**config.mk**
```make
export PLATFORM = ihp-sg13g2
export DESIGN_NAME = spec_add_ctrl_flat
export DESIGN_NICKNAME = d
export VERILOG_FILES = /design/src/rtl/approx_pkg.sv /design/src/rtl/spec_add_ctrl_if.sv /design/src/rtl/spec_block_adder.sv /design/src/rtl/spec_add_ctrl.sv /design/src/flat_wrapper.sv
export SDC_FILE = /design/constraint.sdc
export NUM_CORES = 1
export LEC_CHECK = 0
export BUFFER_PORTS_ARGS = -buffer_cell sg13g2_buf_2
export CAP_MARGIN = 20
export CORE_AREA = 25 25 118 121
export CTS_CLUSTER_DIAMETER = 50
export CTS_CLUSTER_SIZE = 8
export DETAILED_ROUTE_END_ITERATION = 16
export DIE_AREA = 0 0 143 146
export GPL_ROUTABILITY_DRIVEN = 0
export PLACE_DENSITY = 0.85
export SLEW_MARGIN = 0
export SYNTH_ARGS = -nofsm -noshare
export SYNTH_HDL_FRONTEND = slang
export SYNTH_SLANG_ARGS = --single-unit
```
**constraint.sdc**
```tcl
create_clock -name clk -period 2.2 [get_ports clk]
set_input_delay 0 -clock clk [delete_from_list [all_inputs] [get_ports clk]]
set_output_delay 0 -clock clk [all_outputs]
set_load 0.005 [all_outputs]
```
**src/rtl/approx_pkg.sv**
```systemverilog
// approx_pkg: shared FSM state type and default speculative adder geometry
package approx_pkg;
  localparam int DEF_WIDTH = 16;
  localparam int DEF_BLK = 4;
  typedef enum logic [1:0] {IDLE, CALC, CORR, DONE} state_t;
endpackage

```
**src/rtl/spec_add_ctrl_if.sv**
```systemverilog
// spec_add_ctrl_if: operand/result handshake bundle for the speculative adder
interface spec_add_ctrl_if
  import approx_pkg::*;
#(
  parameter int WIDTH = DEF_WIDTH,
  parameter int BLK = DEF_BLK
);
  localparam int NBLK = WIDTH / BLK;
  localparam int CW = $clog2(NBLK);
  logic in_valid;
  logic in_ready;
  logic [WIDTH-1:0] a;
  logic [WIDTH-1:0] b;
  logic mode;
  logic out_valid;
  logic out_ready;
  logic [WIDTH-1:0] sum;
  logic cout;
  logic err_flag;
  logic [CW-1:0] cycles;
  modport master (
    output in_valid, a, b, mode, out_ready,
    input in_ready, out_valid, sum, cout, err_flag, cycles
  );
  modport slave (
    input in_valid, a, b, mode, out_ready,
    output in_ready, out_valid, sum, cout, err_flag, cycles
  );
endinterface

```
**src/rtl/spec_block_adder.sv**
```systemverilog
// spec_block_adder: BLK-bit ripple adder block with carry in and carry out
module spec_block_adder #(
  parameter int BLK = 4
) (
  input logic [BLK-1:0] a,
  input logic [BLK-1:0] b,
  input logic cin,
  output logic [BLK-1:0] sum,
  output logic cout
);
  assign {cout, sum} = {1'b0, a} + {1'b0, b} + {{BLK{1'b0}}, cin};
endmodule

```
**src/rtl/spec_add_ctrl.sv**
```systemverilog
// spec_add_ctrl: block-speculative adder with optional serial carry correction
module spec_add_ctrl
  import approx_pkg::*;
#(
  parameter int WIDTH = DEF_WIDTH,
  parameter int BLK = DEF_BLK
) (
  input logic clk,
  input logic rst,
  spec_add_ctrl_if.slave bus
);
  localparam int NBLK = WIDTH / BLK;
  localparam int CW = $clog2(NBLK);
  state_t state;
  logic [WIDTH-1:0] ra, rb, s;
  logic rmode, in_ready_q, out_valid_q, err_q, found;
  logic [CW-1:0] cyc;
  logic [NBLK-1:0] cin, cin_n, spec_c, bc;
  logic [NBLK-2:0] p;
  logic [NBLK-1:1] m, m_n;
  genvar i;
  for (i = 0; i < NBLK; i++) begin : g_blk
    spec_block_adder #(.BLK(BLK)) u_add (
      .a(ra[i*BLK +: BLK]),
      .b(rb[i*BLK +: BLK]),
      .cin(cin[i]),
      .sum(s[i*BLK +: BLK]),
      .cout(bc[i])
    );
    if (i == 0) begin : g_b0
      assign spec_c[i] = 1'b0;
    end else begin : g_bn
      assign spec_c[i] = bus.a[i*BLK-1] & bus.b[i*BLK-1];
      assign p[i-1] = &(ra[(i-1)*BLK +: BLK] ^ rb[(i-1)*BLK +: BLK]);
      assign m[i] = cin[i] ^ bc[i-1];
      assign m_n[i] = cin_n[i] ^ (p[i-1] ? cin_n[i-1] : bc[i-1]);
    end
  end
  always_comb begin
    cin_n = cin;
    found = 1'b0;
    for (int k = 1; k < NBLK; k++) begin
      cin_n[k] = (m[k] && !found) ? bc[k-1] : cin[k];
      found = found | m[k];
    end
  end
  always_ff @(posedge clk) begin
    if (rst) begin
      state <= IDLE;
      ra <= '0;
      rb <= '0;
      rmode <= 1'b0;
      cin <= '0;
      err_q <= 1'b0;
      cyc <= '0;
      in_ready_q <= 1'b1;
      out_valid_q <= 1'b0;
    end else begin
      case (state)
        IDLE: if (bus.in_valid) begin
          ra <= bus.a;
          rb <= bus.b;
          rmode <= bus.mode;
          cin <= spec_c;
          in_ready_q <= 1'b0;
          state <= CALC;
        end
        CALC: begin
          err_q <= |m;
          cyc <= '0;
          state <= (!rmode || m == '0) ? DONE : CORR;
          out_valid_q <= !rmode || m == '0;
        end
        CORR: begin
          cin <= cin_n;
          cyc <= cyc + 1'b1;
          state <= (m_n == '0) ? DONE : CORR;
          out_valid_q <= m_n == '0;
        end
        DONE: if (bus.out_ready) begin
          state <= IDLE;
          out_valid_q <= 1'b0;
          in_ready_q <= 1'b1;
        end
      endcase
    end
  end
  assign bus.in_ready = in_ready_q;
  assign bus.out_valid = out_valid_q;
  assign bus.sum = s;
  assign bus.cout = bc[NBLK-1];
  assign bus.err_flag = err_q;
  assign bus.cycles = cyc;
endmodule

```
**src/flat_wrapper.sv**
```systemverilog
// flat-port wrapper written by rule: the top's interface ports become plain ports
module spec_add_ctrl_flat import approx_pkg::*;
#(
  parameter int WIDTH = DEF_WIDTH,
  parameter int BLK = DEF_BLK
)
  (clk, rst, bus_in_valid, bus_a, bus_b, bus_mode, bus_out_ready, bus_in_ready, bus_out_valid, bus_sum, bus_cout, bus_err_flag, bus_cycles);
  spec_add_ctrl_if #(.WIDTH(WIDTH), .BLK(BLK)) bus_i ();
  input logic clk;
  input logic rst;
  input wire logic [$bits(bus_i.in_valid)-1:0] bus_in_valid;
  input wire logic [$bits(bus_i.a)-1:0] bus_a;
  input wire logic [$bits(bus_i.b)-1:0] bus_b;
  input wire logic [$bits(bus_i.mode)-1:0] bus_mode;
  input wire logic [$bits(bus_i.out_ready)-1:0] bus_out_ready;
  output wire logic [$bits(bus_i.in_ready)-1:0] bus_in_ready;
  output wire logic [$bits(bus_i.out_valid)-1:0] bus_out_valid;
  output wire logic [$bits(bus_i.sum)-1:0] bus_sum;
  output wire logic [$bits(bus_i.cout)-1:0] bus_cout;
  output wire logic [$bits(bus_i.err_flag)-1:0] bus_err_flag;
  output wire logic [$bits(bus_i.cycles)-1:0] bus_cycles;
  assign bus_i.in_valid = bus_in_valid;
  assign bus_i.a = bus_a;
  assign bus_i.b = bus_b;
  assign bus_i.mode = bus_mode;
  assign bus_i.out_ready = bus_out_ready;
  assign bus_in_ready = bus_i.in_ready;
  assign bus_out_valid = bus_i.out_valid;
  assign bus_sum = bus_i.sum;
  assign bus_cout = bus_i.cout;
  assign bus_err_flag = bus_i.err_flag;
  assign bus_cycles = bus_i.cycles;
  spec_add_ctrl #(.WIDTH(WIDTH), .BLK(BLK)) u_core (.clk(clk), .rst(rst), .bus(bus_i));
endmodule
```
* Yosys cells after proc, flatten, opt, wreduce, memory -nomap -nowiden
Index checks and enable logic that the tools add are counted.
** Storage, ports and cells
- Output and inout port bits :: 22
- Bits in registers :: 44
- Word-level logic and storage cells :: 80
- Input port bits :: 37
** Operators by class
- $add $sub $neg :: 9
- Reduce and logical (&&, ||, !) cells :: 23
- Bitwise logic cells :: 14
- Muxes and demuxes :: 19
- Equality and inequality tests :: 5
** Operators by type and width (count)
- adder 4 x 4 -> 5 bit :: 4
- adder 5 x 1 -> 5 bit :: 4
- AND reduction 4 bit :: 3
- bitwise XOR 4 bit :: 3
- two-way mux 1 bit :: 11
- one-hot mux 2 bit (4 select lines) :: 1
- one-hot mux 4 bit (2 select lines) :: 1
- AND reduction 2 bit :: 4
- zero test 3 bit :: 2
- AND reduction 3 bit :: 2
- nonzero test 2 bit :: 3
- bitwise XOR 1 bit :: 6
- == test 2 bit, second input constant :: 2
- two-way mux 2 bit :: 2
- two-way mux 4 bit :: 1
- inequality test 2 bit, second input constant :: 2
- one-hot mux 2 bit (2 select lines) :: 1
- bitwise AND 1 bit :: 3
- zero test 1 bit :: 3
- one-hot mux 1 bit (3 select lines) :: 1
- nonzero test 3 bit :: 1
- OR reduction 3 bit :: 1
- adder 2 x 1 -> 2 bit, second input constant :: 1
- == test 2 x 1 -> 1 bit, second input constant :: 1
- 6 further kinds :: 7

* Depth between registers and ports, before layout
Gate-level depths: netlist of the first run.
- Word-level depth :: 11
- Depth in mapped cells :: 9
- Gate-level depth less buffers :: 8

* Hierarchy
From an unflattened synthesis of the first run, not the netlist that was laid out.
** Unflattened totals
- Cells, all modules :: 318
- Area total of the unflattened synthesis :: 4827.9 sq um
** By module, submodules not included
- spec_add_ctrl :: times used 1, area each 3855.6 sq um, cells an instance 234
- spec_block_adder :: times used 4, area each 243.1 sq um, cells an instance 21

* Worst setup path before layout of the first run
OpenSTA, ideal clock, no wires.
- Path kind :: reg-to-reg
- Start :: register u_core.cin[1]
- End :: register u_core.cin[3]
- Path buffers :: 1
- Required time :: 2.073 ns
- Slack :: 0.929 ns
- Cell stages (with the launch flop) :: 10
- Data arrival time :: 1.144 ns
- Cells stage by stage :: dfrbpq_1 -> buf_16 -> a21oi_2 -> or3_1 -> o21ai_1 -> nand3_1 -> a21oi_2 -> mux2_1 -> nor2_1 -> nor4_2
** On the way
- Word-level cells in the longest chain between the ends :: 7
** RTL lines
- start: declaration :: line spec_add_ctrl.sv:18 : logic [NBLK-1:0] cin, cin_n, spec_c, bc;
- start signal: assignment :: line spec_add_ctrl.sv:64 : cin <= spec_c;
- start signal: assignment :: line spec_add_ctrl.sv:75 : cin <= cin_n;
- adder 5 x 1 -> 5 bit :: line spec_block_adder.sv:11 : assign {cout, sum} = {1'b0, a} + {1'b0, b} + {{BLK{1'b0}}, cin};
- bitwise XOR 1 bit :: line spec_add_ctrl.sv:35 : assign m[i] = cin[i] ^ bc[i-1];
- bitwise OR 1 bit * :: line spec_add_ctrl.sv:44 : found = found | m[k];
- zero test 1 bit * :: line spec_add_ctrl.sv:43 : cin_n[k] = (m[k] && !found) ? bc[k-1] : cin[k];
- logical AND 1 bit * :: line spec_add_ctrl.sv:43
- two-way mux 1 bit * :: line spec_add_ctrl.sv:43
- one-hot mux 4 bit (2 select lines) * :: line spec_add_ctrl.sv:59 : case (state)
Mark *: on every way between the ends. The rest lies on a longest branch, timed or not. The select of a mux whose other input is x is not followed.
A chain may end at the register's enable or synchronous reset.

* Worst setup path in the final report of the first run
- Start :: register u_core.cin[3]
- End :: output bus_cout
** On the way
- Word-level cells in the longest chain between the ends :: 1
** RTL lines
- adder 5 x 1 -> 5 bit :: line spec_block_adder.sv:11
- end: declaration :: line flat_wrapper.sv:19 : output wire logic [$bits(bus_i.cout)-1:0] bus_cout;
Every way passes these cells.

==> run summary, run 1 <==
Outcome: finished clean
DRC errors left: 0
Metal2 wire length: 6.107 mm
Final ANT Viol Nets: 0
Crit path kind: flop to primary output
Synth Warn #: 1
Vias in the first global route: 2794
CP peak stage delay: 280 ps
Final period demand of the worst path: 1507 ps
Hold/Removal Path Class: primary input to flop
Ant diodes: 0
Proportion of layout cells with a drive suffix above 1: 14.91%
FF+latch count, synth: 43
Core Rows: 25
Slowest-stage cell, CP: dfrbpq_1
Well Taps: 0
Share of the synthesized area in the top cell type: 41.54%
TritonCTS clock tree: built
Metal3 routed WL: 4.094 mm
Die W: 143 um
LEAKAGE: 0.1715 uW
Crit path max fanout: 8
Layout net count: 537
Top post-synthesis cells by area: dfrbpq_1 (42%), nand2_1 (11%), a21oi_1 (8.9%)
R2r endpoint: u_core.bus.out_valid$_SDFFE_PP0P_
Cell Count Post-Placement: 455
CTS Buf Count: 9
Layout Cells excl Fill: 503
DIE AREA: 0.02088 mm2
Max Used Layer: Metal4
Pwr Density: 341.2 mW/mm2
Clock skew: 8.768 ps
Ports: 59
Core Area: 0.008709 mm2
Unique cell type count in the Yosys netlist: 32
Post-synthesis cell area: 0.005071 mm2
Metal4 WL: 615 um
Average vias per placed instance: 5.590
Worst path cell trace: a21o_1 > o21ai_1 > o21ai_1 > a21oi_1 > nor2_1 > a21oi_1 > nor2_1 > buf_2
Port Buffer Count: 58
Worst Max-Slew Pin Slew: 346.7 ps
RSZ-0062 raised after global routing: false
CP Launch Point: u_core.cin[3]$_SDFFE_PP0P_
Clk buf depth: 2
Max_cap viols: 0
Worst-path clk slew: 40 ps
Arrival time at the worst endpoint: 1510 ps
HPWL Detailed: 8.197 mm
TNS Setup: 0 ps
Crit. End Element: primary output
DR WL/cell: 21.50 um
WL final: 10.82 mm
DR iter-0 viols: 263
Clk sinks: 43
Post-CTS setup buffers: 0
Pin count of the biggest net entering global routing: 9
Routed via count: 2812
Pins over their fanout limit: 0
Worst-skew pair later-pin latency: 230 ps
Final Hold Vio Count: 0
Rel. slew slack: 86.17%
Pre-antenna DRT Iters: 4
HP Start: bus_out_ready
CTS root buf: buf_4
R2R setup slack: 710 ps
Area grow syn2layout: 29.84%
Final worst-path cycle share: 68.50%
R2r startpoint: u_core.ra[7]$_SDFFE_PP0P_
First-pass GRT wire length: 17.37 mm
Crit path capture: bus_cout
Setup violations, final: 0
Total gr overflow: 0
Synth Instances: 352
Initial Util: 58.23%
CP required: 2200 ps
Fmax: 663.5 MHz
Final slew viol count: 0
Worst Setup Start Kind: flop
Die Ht: 146 um
Initial antenna violation count: 0
Avg Cell Area, Syn: 14.41 um2
Largest area contributor in the netlist: dfrbpq_1
CTS H-tree depth: 3
Peak supply drop: 4.391 mV
Gr usage total: 7.371%
Path depth of the worst reg2reg path: 8
Register area share after synthesis: 41.54%
-- through the flow --
stage	power [uW]	hold slack, ps	instance area [um2]	util (%)	worst slack (ps)
after CTS	2259	0.6274	6584	75.60	704.9
after global placement	1863	171.1	5871	67.42	840.3
after global routing	2384	5.983	6584	75.60	466.2
final	2246	17.96	6584	75.60	692.9
after floorplan	1684	105.8	5376	-	928.6
after detailed placement	1883	174.3	5871	67.42	755.8
-- registers in the layout, indices dropped and copies added, names as in the netlist --
signal,flops
u_core.bus.err_flag,1
u_core.rb,16
u_core.rmode,1
u_core.bus.cycles,2
u_core.ra,16
u_core.cin,3
u_core.state,2
u_core.bus.in_ready,1
u_core.bus.out_valid,1
-- cell families (layout without fill, tap and decap cells) --
group                     count (synthesis)  in the layout  synth area share, %
buffers and inverters                    29            138                4.759
DFF                                      43             43                41.54
muxes                                     5              5                1.789
AOI/OAI and AO/OA                        86             86                17.31
and+or+nand+nor                         157            157                25.58
other                                     1             43               0.1431
xor gates and xnor gates                 31             31                8.873
-- what timing repair did --
| item | CTS | global route |
|---|---|---|
| endpoints found under the hold margin | 34 | 0 |
| resized for setup | 0 | 0 |
| hold buffers | 34 | 0 |
-- worst min-delay path by stage --
stage / end / cells after the start / slack, ps
after CTS: u_core.bus.in_ready$_SDFFE_PP1P_ / 3 / 0.6
after detailed placement: u_core.ra[4]$_SDFFE_PP0P_ / 3 / 170
final: u_core.bus.in_ready$_SDFFE_PP1P_ / 3 / 20
after global routing: u_core.bus.in_ready$_SDFFE_PP1P_ / 3 / 6
after global placement: u_core.rb[14]$_SDFFE_PP0P_ / 3 / 170
after floorplan: u_core.ra[0]$_SDFFE_PP0P_ / 2 / 110
-- cells in the mapped netlist --
library cell,number
nand3b_1,1
a22oi_1,5
and3_1,3
or4_1,2
nand3_1,9
dfrbpq_1,43
and4_1,2
buf_4,2
a21oi_1,50
nand2_1,80
nor2_1,30
nor2_2,1
nand2_2,2
or2_1,4
nand2b_1,4
xor2_1,6
o21ai_1,12
buf_1,14
nor4_2,1
nand4_1,2
a21oi_2,3
buf_16,1
xnor2_1,25
nor3_2,1
mux2_1,5
inv_1,12
nor3_1,6
a21o_1,8
or3_1,2
a221oi_1,8
and2_1,7
tiehi,1
-- report_power, final --
part,internal (uW),switching (uW)
Combinational,287,321
Sequential,1220,84.9
Clock,157,179
-- cell type report --
type / instances / area [um2]
Multi-Input combinational cell: 279 / 2716
Fill cell: 384 / 2125
Sequential cell: 43 / 2107
Timing Repair Buffer: 112 / 1227
Tie cell: 43 / 312.1
Clock buffer: 9 / 130.6
Inverter: 12 / 65.32
Clock inverter: 5 / 27.22
-- layout by cell type, fill, tap and decap left out, types with 2 or more instances in the layout --
cell type / count
or3_1: 2
a21o_1: 8
a21oi_2: 3
a22oi_1: 5
inv_1: 17
dlygate4sd3_1: 34
buf_4: 9
mux2_1: 5
or2_1: 4
and2_1: 7
and4_1: 2
o21ai_1: 12
xor2_1: 6
tiehi: 43
buf_1: 20
nand2b_1: 4
buf_2: 58
nand3_1: 9
and3_1: 3
or4_1: 2
nand4_1: 2
nand2_2: 2
xnor2_1: 25
nor3_1: 6
a221oi_1: 8
nor2_1: 30
nand2_1: 80
a21oi_1: 50
dfrbpq_1: 43
-- metal layers --
metal	global-route usage [%]	vias up
Metal3	9.659	91
Metal2	20.85	1239
Metal4	0.1535	0
Metal5	0	-
Metal1	-	1482
-- worst max-delay path: cells and delay by family, from the launching register on --
family / cells / cell delay (ps)
AOI/OAI and AO/OA: 5 / 680
buffers and inverters: 1 / 80
DFF: 1 / 280
and+or+nand+nor: 2 / 240
Power figures use the tool's default switching activity.
==> inputs of run 2 (changes only) <==
--- a/config.mk
+++ b/config.mk
@@ -7,13 +7,13 @@
 export LEC_CHECK = 0
 export BUFFER_PORTS_ARGS = -buffer_cell sg13g2_buf_2
 export CAP_MARGIN = 20
-export CORE_AREA = 25 25 118 121
+export CORE_AREA = 25 25 126 129
 export CTS_CLUSTER_DIAMETER = 50
 export CTS_CLUSTER_SIZE = 8
 export DETAILED_ROUTE_END_ITERATION = 16
-export DIE_AREA = 0 0 143 146
+export DIE_AREA = 0 0 151 154
 export GPL_ROUTABILITY_DRIVEN = 0
-export PLACE_DENSITY = 0.85
+export PLACE_DENSITY = 0.77
 export SLEW_MARGIN = 0
 export SYNTH_ARGS = -nofsm -noshare
 export SYNTH_HDL_FRONTEND = slang
==> constraint.sdc (replaced) <==
create_clock -name clk -period 1.28 [get_ports clk]
set_input_delay 0 -clock clk [delete_from_list [all_inputs] [get_ports clk]]
set_output_delay 0 -clock clk [all_outputs]
set_load 0.005 [all_outputs]
==> run 2 against run 1 <==
Against the previous run: the flow now finishes with violations (negative setup slack); wire length rose by 9.7%; count of clock-buffer cells in the layout did not move; clock power rose by 74%; via count rose by 7.6%; sequential share of layout area fell by 1.7 points; clock skew fell by 4.6 ps; critical path depth rose by 1; core utilization fell by 7.2 points; register-to-register slack got worse by 810 ps; setup slack got worse by 790 ps; power rose by 78%; first-iteration DRC count rose by 6.5%; largest cell class unchanged.
==> run summary, run 2 (synthesis gave the netlist of run 1 again) <==
Pin count of the biggest net entering global routing: 9
Ant diodes: 0
TNS Setup: -451.6 ps
Setup WS pre-CTS: -83.44 ps
Final ANT Viol Nets: 0
First-pass GRT wire length: 18.28 mm
Worst Setup Start Kind: flop
CTS root buf: buf_4
Rel. slew slack: 88.03%
Final worst-path cycle share: 107.9%
Clk sinks: 43
Commonest non-fill, non-tap cell in the layout: nand2_1
Crit path kind: flop to flop
Pins over their fanout limit: 0
Arrival time at the worst endpoint: 1490 ps
Worst-skew pair later-pin latency: 230 ps
Biggest regs: u_core.ra: 16 flops, u_core.rb: 16 flops, u_core.cin: 3 flops
HPWL Detailed: 8.860 mm
Setup violations, final: 7
Seq. cell area: 0.002125 mm2
Sw Ratio: 26.75%
Clock share of power: 14.6%
DR iter-0 viols: 280
Proportion of layout cells with a drive suffix above 1: 19.13%
Final slew viol count: 0
Crit path max fanout: 4
Layout net count: 583
Core Rows: 27
Well Taps: 0
Max_cap viols: 0
R2r startpoint: u_core.ra[1]$_SDFFE_PP0P_
Finished Core Util: 68.40%
Ports: 59
Gr usage total: 6.958%
Hold path cells: 3
Seq pwr share: 55.8%
Area of the multi-input gates: 0.002763 mm2
CTS Buf Count: 9
Hold/Removal Path Class: primary input to flop
Final Hold Vio Count: 0
Area grow syn2layout: 38.10%
Tot Pwr: 3996 uW
TritonCTS clock tree: built
LEAKAGE: 0.2415 uW
Combinational power share: 29.5%
Pre-antenna DRT Iters: 5
CP Launch Point: u_core.ra[1]$_SDFFE_PP0P_
CTS H-tree depth: 3
Worst Max-Slew Pin Slew: 300.2 ps
Clock skew: 4.160 ps
Worst-path clk slew: 50 ps
Final period demand of the worst path: 1381 ps
Average vias per placed instance: 5.512
Total gr overflow: 0
Most frequent cells in the layout: nand2_1 (78), buf_2 (65), buf_1 (58)
Pwr Density: 570.6 mW/mm2
HP Start: bus_in_valid
FILL cells: 521
Crit. End Element: flop
RSZ-0062 raised after global routing: true
Power Internal: 2927 uW
Clk buf depth: 2
WL final: 11.87 mm
Initial Util: 49.53%
Vias in the first global route: 2927
Peak supply drop: 4.262 mV
Core Area: 0.01024 mm2
Final worst setup slack: -101.1 ps
DR WL/cell: 21.62 um
CP required: 1390 ps
Die W: 151 um
Switching pwr: 1069 uW
Failing checks: negative setup slack
DIE AREA: 0.02325 mm2
Initial antenna violation count: 0
Outcome: complete, but fails checks
Fmax: 724.1 MHz
DRC errors left: 0
Die Ht: 154 um
Port Buffer Count: 58
Path depth of the worst reg2reg path: 9
Routed via count: 3026
[run 2: layout make-up]
type | count | share of cell area [%]
clock inverter | 5 | 0.3886
inverter | 12 | 0.9326
multi-input combinational | 279 | 39.46
sequential | 43 | 30.34
clock buffer | 9 | 1.865
timing repair buffer | 158 | 22.56
tie | 43 | 4.456
[run 2: per-stage QoR]
stage	hold slack [ps]	instance area, um2	std cells
5_1_grt	8.517	7004	549
3_3_place_gp	171.0	6102	485
4_1_cts	7.261	6857	537
6_report	12.28	7004	549
3_5_place_dp	174.5	6102	485
2_1_floorplan	105.8	5376	394
[run 2: routing by layer]
| metal | global-route usage [%] | wire length, um |
|---|---|---|
| Metal5 | 0 | 0 |
| Metal4 | 0.2728 | 721 |
| Metal3 | 8.974 | 4256 |
| Metal2 | 19.74 | 6889 |
[run 2: worst max-delay path, stage by stage (launching register included)]
cell      delay (ps)
dfrbpq_1         200
a22oi_1           80
o21ai_1          180
a221oi_1         130
nor3_2           170
buf_1            110
mux2_1           160
a21o_1           120
a22oi_1           80
nor2_1            40
[run 2: path summary, 6_finish.rpt]
| path | to | slack, ps |
|---|---|---|
| max | u_core.cin[2]$_SDFFE_PP0P_ | -100 |
| min | u_core.state[0]$_SDFFE_PP0P_ | 10 |
| max reg2reg | u_core.cin[2]$_SDFFE_PP0P_ | -100 |
| min reg2reg | u_core.rmode$_SDFFE_PP0P_ | 310 |
[run 2: repair_timing]
item	in CTS	in global routing
hold buffers	34	0
setup buffers	4	12
setup endpoints to repair	7	10
pin swaps	13	13
hold endpoints to repair	34	0
gates resized for setup	5	21
[run 2: power groups by stage]
stage | Clock, uW | Sequential (uW) | Combinational [uW]
global route | 657 | 2250 | 1310
detailed placement | 0 | 2240 | 1070
CTS | 601 | 2220 | 1150
floorplan | 0 | 2230 | 669
global placement | 0 | 2230 | 1040
finish | 585 | 2230 | 1180
